**config.mk**
```make
export PLATFORM = ihp-sg13g2
export DESIGN_NAME = fetch_stage
export DESIGN_NICKNAME = d
export VERILOG_FILES = /design/src/rtl/fetch_stage_pkg.sv /design/src/rtl/program_counter.sv /design/src/rtl/fetch_stage.sv
export SDC_FILE = /design/constraint.sdc
export NUM_CORES = 1
export LEC_CHECK = 0
export ABC_CLOCK_PERIOD_IN_PS = 3300
export BUFFER_PORTS_ARGS = -buffer_cell sg13g2_buf_2
export CELL_PAD_IN_SITES_DETAIL_PLACEMENT = 0
export CELL_PAD_IN_SITES_GLOBAL_PLACEMENT = 1
export CORE_AREA = 18 18 209 212
export CTS_BUF_LIST = sg13g2_buf_8 sg13g2_buf_16
export DETAILED_ROUTE_END_ITERATION = 10
export DIE_AREA = 0 0 227 230
export PLACE_DENSITY = 0.95
export SLEW_MARGIN = 10
export SYNTH_ARGS = -nofsm -noshare
export SYNTH_HDL_FRONTEND = slang
export SYNTH_SLANG_ARGS = --single-unit
```
**constraint.sdc**
```tcl
create_clock -name f_clk -period 3.3 [get_ports f_clk]
set_input_delay 0 -clock f_clk [delete_from_list [all_inputs] [get_ports f_clk]]
set_output_delay 0 -clock f_clk [all_outputs]
set_load 0.05 [all_outputs]
```
**src/rtl/fetch_stage_pkg.sv**
```systemverilog
// Shared constants and state encoding for the IF stage of the 5-stage MIPS pipeline.
package fetch_stage_pkg;

    localparam logic [31:0] NOP_WORD = 32'h0000_0000;
    localparam int unsigned PC_INC   = 4;

    typedef enum logic [1:0] {
        ST_IDLE  = 2'd0,
        ST_FETCH = 2'd1,
        ST_HOLD  = 2'd2
    } fetch_state_e;

endpackage

```
**src/rtl/program_counter.sv**
```systemverilog
// PC register: word-aligned redirect load, or increment from a caller-supplied base.
module program_counter
    import fetch_stage_pkg::*;
#(
    parameter int unsigned       PWIDTH   = 32,
    parameter logic [PWIDTH-1:0] RESET_PC = '0
) (
    input  logic              f_clk,
    input  logic              f_rst,
    input  logic              redirect,
    input  logic [PWIDTH-1:0] target,
    input  logic              advance,
    input  logic [PWIDTH-1:0] base,
    output logic [PWIDTH-1:0] pc,
    output logic [PWIDTH-1:0] pc_next
);

    logic [PWIDTH-1:0] pc_reg;

    // Redirect wins; targets are forced onto a word boundary.
    always_comb begin
        pc_next = pc_reg;
        if (redirect) begin
            pc_next = target & ~PWIDTH'(3);
        end else if (advance) begin
            pc_next = base + PWIDTH'(PC_INC);
        end
    end

    always_ff @(posedge f_clk or negedge f_rst) begin
        if (!f_rst) begin
            pc_reg <= RESET_PC;
        end else begin
            pc_reg <= pc_next;
        end
    end

    assign pc = pc_reg;

endmodule

```
**src/rtl/fetch_stage.sv**
```systemverilog
// IF stage: req/ack instruction fetch with a one-entry skid, redirect squash and IF/ID output registers.
module fetch_stage
    import fetch_stage_pkg::*;
#(
    parameter int unsigned       PWIDTH   = 32,
    parameter int unsigned       IWIDTH   = 32,
    parameter logic [PWIDTH-1:0] RESET_PC = '0
) (
    input  logic              f_clk,
    input  logic              f_rst,
    input  logic              f_i_stall,
    input  logic              f_i_flush,
    input  logic              f_i_change_pc,
    input  logic [PWIDTH-1:0] f_i_alu_pc,
    output logic              f_o_imem_req,
    output logic [PWIDTH-1:0] f_o_imem_addr,
    input  logic              f_i_imem_ack,
    input  logic [IWIDTH-1:0] f_i_imem_data,
    output logic [IWIDTH-1:0] f_o_instr,
    output logic [PWIDTH-1:0] f_o_pc,
    output logic              f_o_ce
);

    localparam logic [IWIDTH-1:0] NOP = IWIDTH'(NOP_WORD);

    fetch_state_e      state_reg, state_next;
    logic              req_reg, req_next;
    logic [PWIDTH-1:0] addr_reg, addr_next;
    logic              squash_reg, squash_next;
    logic [IWIDTH-1:0] skid_instr_reg, skid_instr_next;
    logic [PWIDTH-1:0] skid_pc_reg, skid_pc_next;
    logic [IWIDTH-1:0] out_instr_reg, out_instr_next;
    logic [PWIDTH-1:0] out_pc_reg, out_pc_next;
    logic              out_ce_reg, out_ce_next;

    logic              pc_advance;
    logic [PWIDTH-1:0] pc_base;
    logic [PWIDTH-1:0] pc_cur;
    logic [PWIDTH-1:0] pc_next;
    logic              slot_held;

    program_counter #(
        .PWIDTH   (PWIDTH),
        .RESET_PC (RESET_PC)
    ) u_pc (
        .f_clk    (f_clk),
        .f_rst    (f_rst),
        .redirect (f_i_change_pc),
        .target   (f_i_alu_pc),
        .advance  (pc_advance),
        .base     (pc_base),
        .pc       (pc_cur),
        .pc_next  (pc_next)
    );

    // A valid output survives the cycle only while decode stalls on it.
    assign slot_held = out_ce_reg && f_i_stall && !f_i_flush;

    always_comb begin
        state_next      = state_reg;
        req_next        = req_reg;
        addr_next       = addr_reg;
        squash_next     = squash_reg;
        skid_instr_next = skid_instr_reg;
        skid_pc_next    = skid_pc_reg;
        out_ce_next     = slot_held;
        out_instr_next  = slot_held ? out_instr_reg : NOP;
        out_pc_next     = out_pc_reg;
        pc_advance      = 1'b0;
        pc_base         = addr_reg;

        case (state_reg)
            ST_IDLE: begin
                state_next = ST_FETCH;
                req_next   = 1'b1;
                addr_next  = pc_next;
            end
            ST_FETCH: begin
                if (f_i_imem_ack) begin
                    if (f_i_change_pc || squash_reg) begin
                        // Wrong-path word: drop it and restart at the (possibly new) target.
                        squash_next = 1'b0;
                        addr_next   = pc_next;
                    end else if (!slot_held) begin
                        pc_advance = 1'b1;
                        addr_next  = pc_next;
                        // During a flush the returning word is consumed but not presented.
                        if (!f_i_flush) begin
                            out_instr_next = f_i_imem_data;
                            out_pc_next    = addr_reg;
                            out_ce_next    = 1'b1;
                        end
                    end else begin
                        skid_instr_next = f_i_imem_data;
                        skid_pc_next    = addr_reg;
                        req_next        = 1'b0;
                        state_next      = ST_HOLD;
                    end
                end else if (f_i_change_pc) begin
                    squash_next = 1'b1;
                end
            end
            ST_HOLD: begin
                if (f_i_change_pc) begin
                    state_next = ST_FETCH;
                    req_next   = 1'b1;
                    addr_next  = pc_next;
                end else if (!f_i_flush && !slot_held) begin
                    out_instr_next = skid_instr_reg;
                    out_pc_next    = skid_pc_reg;
                    out_ce_next    = 1'b1;
                    pc_advance     = 1'b1;
                    pc_base        = skid_pc_reg;
                    addr_next      = pc_next;
                    req_next       = 1'b1;
                    state_next     = ST_FETCH;
                end
            end
            default: begin
                state_next = ST_IDLE;
                req_next   = 1'b0;
            end
        endcase

        if (f_i_change_pc || f_i_flush) begin
            out_ce_next    = 1'b0;
            out_instr_next = NOP;
        end
    end

    always_ff @(posedge f_clk or negedge f_rst) begin
        if (!f_rst) begin
            state_reg      <= ST_IDLE;
            req_reg        <= 1'b0;
            addr_reg       <= RESET_PC;
            squash_reg     <= 1'b0;
            skid_instr_reg <= NOP;
            skid_pc_reg    <= '0;
            out_instr_reg  <= NOP;
            out_pc_reg     <= '0;
            out_ce_reg     <= 1'b0;
        end else begin
            state_reg      <= state_next;
            req_reg        <= req_next;
            addr_reg       <= addr_next;
            squash_reg     <= squash_next;
            skid_instr_reg <= skid_instr_next;
            skid_pc_reg    <= skid_pc_next;
            out_instr_reg  <= out_instr_next;
            out_pc_reg     <= out_pc_next;
            out_ce_reg     <= out_ce_next;
        end
    end

    assign f_o_imem_req  = req_reg;
    assign f_o_imem_addr = addr_reg;
    assign f_o_instr     = out_instr_reg;
    assign f_o_pc        = out_pc_reg;
    assign f_o_ce        = out_ce_reg;

endmodule

```
==> results of run 1 <==
==> through the flow <==
step                      setup slack (ns)   util  hold WS (ns)  instance area [um2]
after floorplan                       1.59      -        0.0970                18000
after global routing                  1.01  0.599        0.0377                22000
final                                 1.15  0.599        0.0451                22000
after detailed placement              1.15  0.527         0.181                19300
after global placement                1.22  0.527         0.177                19300
after CTS                             1.20  0.599        0.0223                22000
==> power breakdown <==
group	internal, uW	switching [uW]
clock network	1440	712
logic	434	745
registers	3630	169
total	5500	1630
==> final timing paths <==
kind	start	end	slack, ns
min	f_i_change_pc	u_pc.pc[24]$_DFF_PN0_	0.05
max in group asynchronous	f_rst	f_o_pc[5]$_DFFE_PN0P_	2.01
min in group asynchronous	f_rst	f_o_instr[2]$_DFF_PN0_	0.28
max reg2reg	state_reg[1]$_DFFE_PN0P_	u_pc.pc[29]$_DFF_PN0_	1.15
max	state_reg[1]$_DFFE_PN0P_	u_pc.pc[29]$_DFF_PN0_	1.15
min reg2reg	squash_reg$_DFFE_PN0P_	squash_reg$_DFFE_PN0P_	0.29
==> layer usage <==
metal / global-route usage / vias up / routed length [um]
Metal1: - / 4093 / -
Metal2: 0.252 / 3831 / 20400
Metal3: 0.158 / 232 / 17700
Metal4: 0.000683 / 2 / 1450
Metal5: 0 / - / 3
==> cell usage in the layout (no fill, tap or decap), drive strengths merged <==
cell type,n
a21o,7
a21oi,79
a221oi,15
a22oi,42
and2,17
and3,6
and4,9
buf,324
dfrbpq,196
dlygate4sd3,69
inv,27
mux2,148
nand2,86
nand2b,8
nand3,20
nand3b,4
nand4,17
nor2,52
nor2b,12
nor3,14
o21ai,62
or2,6
or3,3
xnor2,18
xor2,10
==> cell type report <==
type,count,area (um2)
fillers,1797,14700
flip-flops and latches,196,9600
multi-input cells,635,7330
repair buffers,344,3420
clock buffers,49,1500
inverters,23,125
clock inverters,4,21.8
==> cells by family (layout without fill, tap and decap cells) <==
kind of cell / count (synthesis) / after routing
xor+xnor: 28 / 28
compound gates: 205 / 205
buf+inv: 114 / 420
simple gates: 254 / 254
mux: 148 / 148
flops: 196 / 196
==> worst max-delay path, stage by stage (launching register included) <==
cell	delay [ns]
dfrbpq_1	0.21
nor2b_1	0.17
buf_1	0.24
nand3_1	0.16
buf_1	0.19
mux2_1	0.19
nand4_1	0.18
buf_1	0.20
nand3b_1	0.20
xor2_1	0.15
o21ai_1	0.11
==> flow_metrics.tcl, run 1 <==
set metrics [dict create \
    cts_buffers 49 \
    synth.most_common_cell "dfrbpq_1" \
    worst-setup-path-type "register to register" \
    yosys.area.top_type_share 0.532 \
    status "finished with violations" \
    yosys_most_used_dff "dfrbpq_1" \
    io_buffers 165 \
    total_power_uw 7130 \
    synth_compound_area_frac 0.113 \
    num_rows 51 \
    clkTransAtPathRegs_ns 0.03 \
    routedWlPerCell_um 31.6 \
    die_height_um 230 \
    grt_pass1_vias 8527 \
    areaGrowthSynthToFinish_pct 22.0 \
    hold_class "primary input to register" \
    drcViolationCount 0 \
    die_w_um 227 \
    synth_xor_area_frac 0.0225 \
    tightest_slew_ns 0.455 \
    cp.arrival_ns 2.39 \
    synth_nets 1015 \
    overflow 0 \
    clk_path_buf_depth 3 \
    fmax_ghz 0.466 \
    layout.nets 1319 \
    rsz0062_at_grt "false" \
    skew_ns 0.00601 \
    start_kind "register" \
    p_per_area_nw_per_um2 324 \
    gp_congestion 0.553 \
    wirelength_mm 39.5 \
    yosysSeqAreaShare 0.532 \
    setup_viol 0 \
    synth_simple_gate_area_share 0.121 \
    peakVddDrop_mv 10.8 \
    hold_viol_final 0 \
    num_vias 8158 \
    tritoncts "done" \
    cts.sinks 196 \
    relSlewSlack 0.819 \
    grt_max_degree 17 \
    coreArea_um2 36700 \
    period_minus_slack_ns 2.15 \
    violations "max-fanout violations" \
    antenna_found_initial 0 \
    drv_fanout 1 \
    design.die.area_um2 52200 \
    yosysWarningCount 1 \
    drive_gt1_frac 0.176 \
    antenna_left 0 \
    synthTopCellsByCount "196 x dfrbpq_1, 145 x mux2_1, 86 x nand2_1, 79 x a21oi_1, 62 x o21ai_1" \
    n_antenna_cell 0 \
    cts_max_level 5 \
    crit_required_ns 3.54 \
    synth_mux_area_frac 0.149 \
    synth_largest_area_cell "dfrbpq_1" \
    hold_depth 3 \
    dr.pass1.iters 4 \
    syn-mean-instance-area_um2 19.1 \
    ys_ff_latch 196 \
    finalSetupTns_ns 0 \
    cts-resized-gates 0 \
    synthTopCellsByArea "dfrbpq_1 53%, mux2_1 15%, a21oi_1 4.0%" \
    io_pins 168 \
    netlist_instances 945 \
    hpwlAfterDp_mm 29.0 \
    synth_area_um2 18000 \
    viasPerCell 6.52 \
    first_iter_violations 485 \
    synth_comb_area_leader "multiplexers" \
    cts.hold.buffers_added 69 \
    clk_latency_ns 0.38 \
    grt_pass1_wl_mm 60.4 \
    path_max_fanout 8 \
    leakage_uw 1.09 \
    cts_setup_buffers 0 \
    ys_types 32 \
    final.period_utilization 0.651 \
    start_util 0.491 \
    track_usage 0.100 \
    slew_violations 0 \
    end_kind "register" \
    worstRegToRegCells 10 \
    cts_root_buf "buf_8" \
    post_layout_nonfiller_instances 1251 \
    cap_violations 0 \
    place_inst 1129 \
    n_tap_cell 0 \
]
No activity file was read; power rests on OpenSTA's default activity.
==> inputs of run 2 (changes only) <==
--- a/config.mk
+++ b/config.mk
@@ -5,15 +5,15 @@
 export SDC_FILE = /design/constraint.sdc
 export NUM_CORES = 1
 export LEC_CHECK = 0
-export ABC_CLOCK_PERIOD_IN_PS = 3300
+export ABC_CLOCK_PERIOD_IN_PS = 2150
 export BUFFER_PORTS_ARGS = -buffer_cell sg13g2_buf_2
 export CELL_PAD_IN_SITES_DETAIL_PLACEMENT = 0
 export CELL_PAD_IN_SITES_GLOBAL_PLACEMENT = 1
-export CORE_AREA = 18 18 209 212
+export CORE_AREA = 18 18 215 218
 export CTS_BUF_LIST = sg13g2_buf_8 sg13g2_buf_16
 export DETAILED_ROUTE_END_ITERATION = 10
-export DIE_AREA = 0 0 227 230
-export PLACE_DENSITY = 0.95
+export DIE_AREA = 0 0 233 236
+export PLACE_DENSITY = 0.93
 export SLEW_MARGIN = 10
 export SYNTH_ARGS = -nofsm -noshare
 export SYNTH_HDL_FRONTEND = slang
==> constraint.sdc (replaced) <==
create_clock -name f_clk -period 2.15 [get_ports f_clk]
set_input_delay 0 -clock f_clk [delete_from_list [all_inputs] [get_ports f_clk]]
set_output_delay 0 -clock f_clk [all_outputs]
set_load 0.05 [all_outputs]
==> flow_metrics.tcl, run 2 (synthesis gave the netlist of run 1 again) <==
set metrics [dict create \
    io_buffers 165 \
    hpwlAfterDp_mm 29.0 \
    viasPerCell 6.37 \
    grt_pass1_wl_mm 60.5 \
    antenna_left 0 \
    layout.nets 1337 \
    multi_input_comb_area_um2 7330 \
    period_minus_slack_ns 2.00 \
    status "finished with violations" \
    fillers 1949 \
    cts_setup_buffers 0 \
    skew_ns 0.00553 \
    clkTransAtPathRegs_ns 0.03 \
    start_kind "register" \
    worstPathCellList "nor2b_1 > and3_2 > buf_1 > buf_1 > buf_2 > buf_1 > a22oi_1 > a21oi_1 > dlygate4sd3_1" \
    clk_path_buf_depth 3 \
    path_max_fanout 8 \
    cts.sinks 196 \
    rsz0062_at_grt "false" \
    hold_path_end "u_pc.pc[24]$_DFF_PN0_" \
    die_height_um 236 \
    drive_gt1_frac 0.185 \
    design.die.area_um2 55000 \
    track_usage 0.0945 \
    r2r_end "f_o_instr[18]$_DFF_PN0_" \
    grt_pass1_vias 8507 \
    gp_congestion 0.552 \
    tritoncts "done" \
    setup_viol 0 \
    cpPeakStageDelay_ns 0.38 \
    seq_area_um2 9600 \
    final_common_cell "dfrbpq_1" \
    p_per_area_nw_per_um2 494 \
    cts_root_buf "buf_8" \
    fmax_ghz 0.501 \
    violations "max-fanout violations" \
    reg2reg_from "state_reg[1]$_DFFE_PN0P_" \
    post-place-ws_ns 0.251 \
    peakVddDrop_mv 7.23 \
    wirelength_mm 39.3 \
    worstHoldStart "f_i_change_pc" \
    finalSetupTns_ns 0 \
    slew_violations 0 \
    dr.pass1.iters 4 \
    routedWlPerCell_um 31.0 \
    die_w_um 233 \
    drcViolationCount 0 \
    cts_buffers 49 \
    num_rows 52 \
    cp.arrival_ns 2.25 \
    hold_class "primary input to register" \
    first_iter_violations 400 \
    worst-setup-path-type "register to register" \
    total_power_uw 11000 \
    overflow 0 \
    mostFrequentLayoutCells "196 x dfrbpq_1, 180 x buf_2, 145 x mux2_1" \
    io_pins 168 \
    end_kind "register" \
    cts_max_level 5 \
    reg2reg_slack_ns 0.15 \
    num_vias 8087 \
    hold_depth 3 \
    drv_fanout 1 \
    setup_ws_ns 0.152 \
    path_common_cell "buf_1" \
    relSlewSlack 0.832 \
    cap_violations 0 \
    leakage_uw 1.20 \
    coreArea_um2 38600 \
    antenna_found_initial 0 \
    areaGrowthSynthToFinish_pct 23.0 \
    n_antenna_cell 0 \
    n_tap_cell 0 \
    clk_latency_ns 0.37 \
    cpMaxStageDelayCell "dlygate4sd3_1" \
    crit_required_ns 2.40 \
    hold_viol_final 0 \
    grt_max_degree 17 \
    tightest_slew_ns 0.422 \
    final.period_utilization 0.929 \
    worstRegToRegCells 9 \
    start_util 0.467 \
]
-- run 2: final cells by class --
type                    instances  area share
flip-flops and latches        196       0.433
clock inverters                 4    0.000982
clock buffers                  49      0.0678
repair buffers                362       0.162
multi-input cells             635       0.330
inverters                      23     0.00565
-- run 2: routing by layer --
layer,share of wire,global-route usage,wire length [um],up-vias
Metal4,0.027,0.00419,1060,0
Metal5,0,0,0,-
Metal1,-,-,-,4120
Metal2,0.53,0.237,21000,3807
Metal3,0.44,0.147,17300,160
-- run 2: through the flow --
stage / hold WS, ns / std cells / utilization / area [um2]
6_report: 0.0511 / 1269 / 0.575 / 22200
5_1_grt: 0.0839 / 1269 / 0.575 / 22200
4_1_cts: 0.0322 / 1269 / 0.575 / 22200
3_5_place_dp: 0.181 / 1145 / 0.505 / 19500
3_3_place_gp: 0.179 / 1145 / 0.505 / 19500
2_1_floorplan: 0.0970 / 945 / - / 18000
-- run 2: timing repair --
| action | 4_1_cts | 5_1_grt |
|---|---|---|
| gates resized for setup | 0 | 1 |
| hold endpoints to repair | 130 | 0 |
| hold buffers | 71 | 0 |
| endpoints found under the setup margin | 0 | 5 |
-- run 2: how the worst max path moves through the flow --
stage,from,slack [ns],to
2_1_floorplan,f_o_imem_addr[4]$_DFFE_PN0P_,0.44,f_o_imem_addr[18]$_DFFE_PN0P_
3_3_place_gp,state_reg[1]$_DFFE_PN0P_,0.30,f_o_instr[30]$_DFF_PN0_
3_5_place_dp,state_reg[1]$_DFFE_PN0P_,0.25,f_o_instr[31]$_DFF_PN0_
4_1_cts,state_reg[1]$_DFFE_PN0P_,0.12,f_o_instr[19]$_DFF_PN0_
5_1_grt,state_reg[1]$_DFFE_PN0P_,0.02,f_o_instr[20]$_DFF_PN0_
6_report,state_reg[1]$_DFFE_PN0P_,0.15,f_o_instr[18]$_DFF_PN0_
-- run 2: power breakdown --
group	internal (uW)	switching (uW)
clock	2210	1100
sequential	5570	249
combinational	672	1160
total	8450	2510
-- run 2: critical path: cells and delay by family (launching register included) --
| family | cells | cell delay (ns) |
|---|---|---|
| buf+inv | 5 | 1.07 |
| compound gates | 2 | 0.20 |
| simple gates | 2 | 0.40 |
| flops | 1 | 0.20 |
==> inputs of run 3 (changes only) <==
--- a/config.mk
+++ b/config.mk
@@ -9,10 +9,10 @@
 export BUFFER_PORTS_ARGS = -buffer_cell sg13g2_buf_2
 export CELL_PAD_IN_SITES_DETAIL_PLACEMENT = 0
 export CELL_PAD_IN_SITES_GLOBAL_PLACEMENT = 1
-export CORE_AREA = 18 18 215 218
+export CORE_AREA = 30 30 227 230
 export CTS_BUF_LIST = sg13g2_buf_8 sg13g2_buf_16
 export DETAILED_ROUTE_END_ITERATION = 10
-export DIE_AREA = 0 0 233 236
+export DIE_AREA = 0 0 257 260
 export PLACE_DENSITY = 0.93
 export SLEW_MARGIN = 10
 export SYNTH_ARGS = -nofsm -noshare
==> flow_metrics.tcl, run 3 (synthesis gave the netlist of run 1 again) <==
set metrics [dict create \
    overflow 0 \
    status "finished with violations" \
    multi_input_comb_area_um2 7330 \
    cp.arrival_ns 2.23 \
    cts.sinks 196 \
    fin_area_um2 22100 \
    finalSetupTns_ns 0 \
    grt_pass1_vias 8583 \
    drv_fanout 1 \
    p_per_area_nw_per_um2 498 \
    n_tap_cell 0 \
    final.period_utilization 0.921 \
    areaGrowthSynthToFinish_pct 22.8 \
    tightest_slew_ns 0.511 \
    mostFrequentLayoutCells "196 x dfrbpq_1, 179 x buf_2, 145 x mux2_1" \
    die_w_um 257 \
    wl_metal2_mm 22.1 \
    crit_path_end "f_o_instr[14]$_DFF_PN0_" \
    relSlewSlack 0.796 \
    hold_slack_ns 0.0404 \
    grt_max_degree 17 \
    clk_path_buf_depth 3 \
    hold_viol_final 0 \
    design.die.area_um2 66800 \
    coreArea_um2 38600 \
    dr.pass1.iters 5 \
    end_kind "register" \
    grt_pass1_wl_mm 64.0 \
    violations "max-fanout violations" \
    period_minus_slack_ns 1.98 \
    fmax_ghz 0.505 \
    reg2reg_slack_ns 0.17 \
    top_layer "Metal4" \
    seq_area_um2 9600 \
    drcViolationCount 0 \
    placed_area_um2 19500 \
    r2r_end "f_o_instr[14]$_DFF_PN0_" \
    path_max_fanout 8 \
    track_usage 0.0824 \
    reg2reg_from "state_reg[1]$_DFFE_PN0P_" \
    drive_gt1_frac 0.187 \
    worstRegToRegCells 9 \
    crit_required_ns 2.40 \
    antenna_found_initial 0 \
    tritoncts "done" \
    wl_metal4_um 882 \
    layout.nets 1331 \
    cts_max_level 5 \
    rsz0062_at_grt "false" \
    routedWlPerCell_um 33.5 \
    io_buffers 165 \
    final_common_cell "dfrbpq_1" \
    fillers 1952 \
    clk_latency_ns 0.38 \
    hold_class "primary input to register" \
    die_height_um 260 \
    total_power_uw 11000 \
    cts_buffers 49 \
    cts_root_buf "buf_8" \
    first_iter_violations 470 \
    slew_violations 0 \
    antenna_left 0 \
    cts_setup_buffers 0 \
    gp_congestion 0.556 \
    peakVddDrop_mv 11.3 \
    cap_violations 0 \
    skew_ns 0.0197 \
    start_kind "register" \
    setup_viol 0 \
    io_pins 168 \
    viasPerCell 6.48 \
    hpwlAfterDp_mm 31.4 \
    start_util 0.467 \
    worst-setup-path-type "register to register" \
    clkTransAtPathRegs_ns 0.03 \
    leakage_uw 1.20 \
    num_vias 8185 \
    wl_metal3_mm 19.3 \
    n_antenna_cell 0 \
    num_rows 52 \
    crit_path_start "state_reg[1]$_DFFE_PN0P_" \
    wirelength_mm 42.3 \
]
[run 3: cell count changes in the layout (fill, tap and decap cells not counted)]
cell           previous run  this run
buf_1                   111       106
buf_2                   180       179
buf_8                    33        34
dlygate4sd3_1            71        70
nor2b_1                  12        11
nor2b_2                   0         1
[run 3: final cells by class]
type                    instances  area share
repair buffers                356       0.161
clock buffers                  49      0.0679
flip-flops and latches        196       0.434
clock inverters                 4    0.000983
inverters                      23     0.00565
multi-input cells             635       0.331
[run 3: report_power, final]
part | total [uW] | switching (uW) | internal (uW)
Combinational | 1860 | 1190 | 676
Clock | 3350 | 1130 | 2210
Sequential | 5810 | 248 | 5570
Total | 11000 | 2560 | 8460
[run 3: worst max-delay path, stage by stage, from the launching register on]
cell           delay (ns)
dfrbpq_1             0.20
nor2b_1              0.15
and3_2               0.24
buf_1                0.19
buf_2                0.17
buf_2                0.15
buf_2                0.17
a22oi_1              0.11
a21oi_1              0.10
dlygate4sd3_1        0.39
[run 3: repair_timing]
action                     in CTS  in global routing
setup endpoints to repair       0                  3
hold endpoints to repair      132                  0
resized for setup               0                  4
hold buffers                   70                  0
[run 3: worst min path at each step]
stage / start / endpoint / slack, ns / cells past startpoint
3_3_place_gp: f_i_imem_data[5] / f_o_instr[5]$_DFF_PN0_ / 0.18 / 3
6_report: f_i_stall / f_o_ce$_DFF_PN0_ / 0.04 / 4
5_1_grt: f_i_stall / f_o_ce$_DFF_PN0_ / 0.04 / 4
3_5_place_dp: f_i_imem_data[16] / f_o_instr[16]$_DFF_PN0_ / 0.18 / 3
2_1_floorplan: f_rst / f_o_ce$_DFF_PN0_ / 0.1 / 0
4_1_cts: f_i_stall / f_o_ce$_DFF_PN0_ / 0.005 / 4
[run 3: routing by layer]
metal | track usage | vias up
Metal5 | 0 | -
Metal3 | 0.136 | 178
Metal2 | 0.199 | 3891
Metal4 | 0.000444 | 0
Metal1 | - | 4116
[run 3: metrics by stage]
stage | cells | setup WS, ns | util
6_report | 1263 | 0.169 | 0.574
5_1_grt | 1263 | 0.0615 | 0.574
4_1_cts | 1263 | 0.0256 | 0.574
3_5_place_dp | 1140 | 0.275 | 0.504
3_3_place_gp | 1140 | 0.311 | 0.504
2_1_floorplan | 945 | 0.443 | -
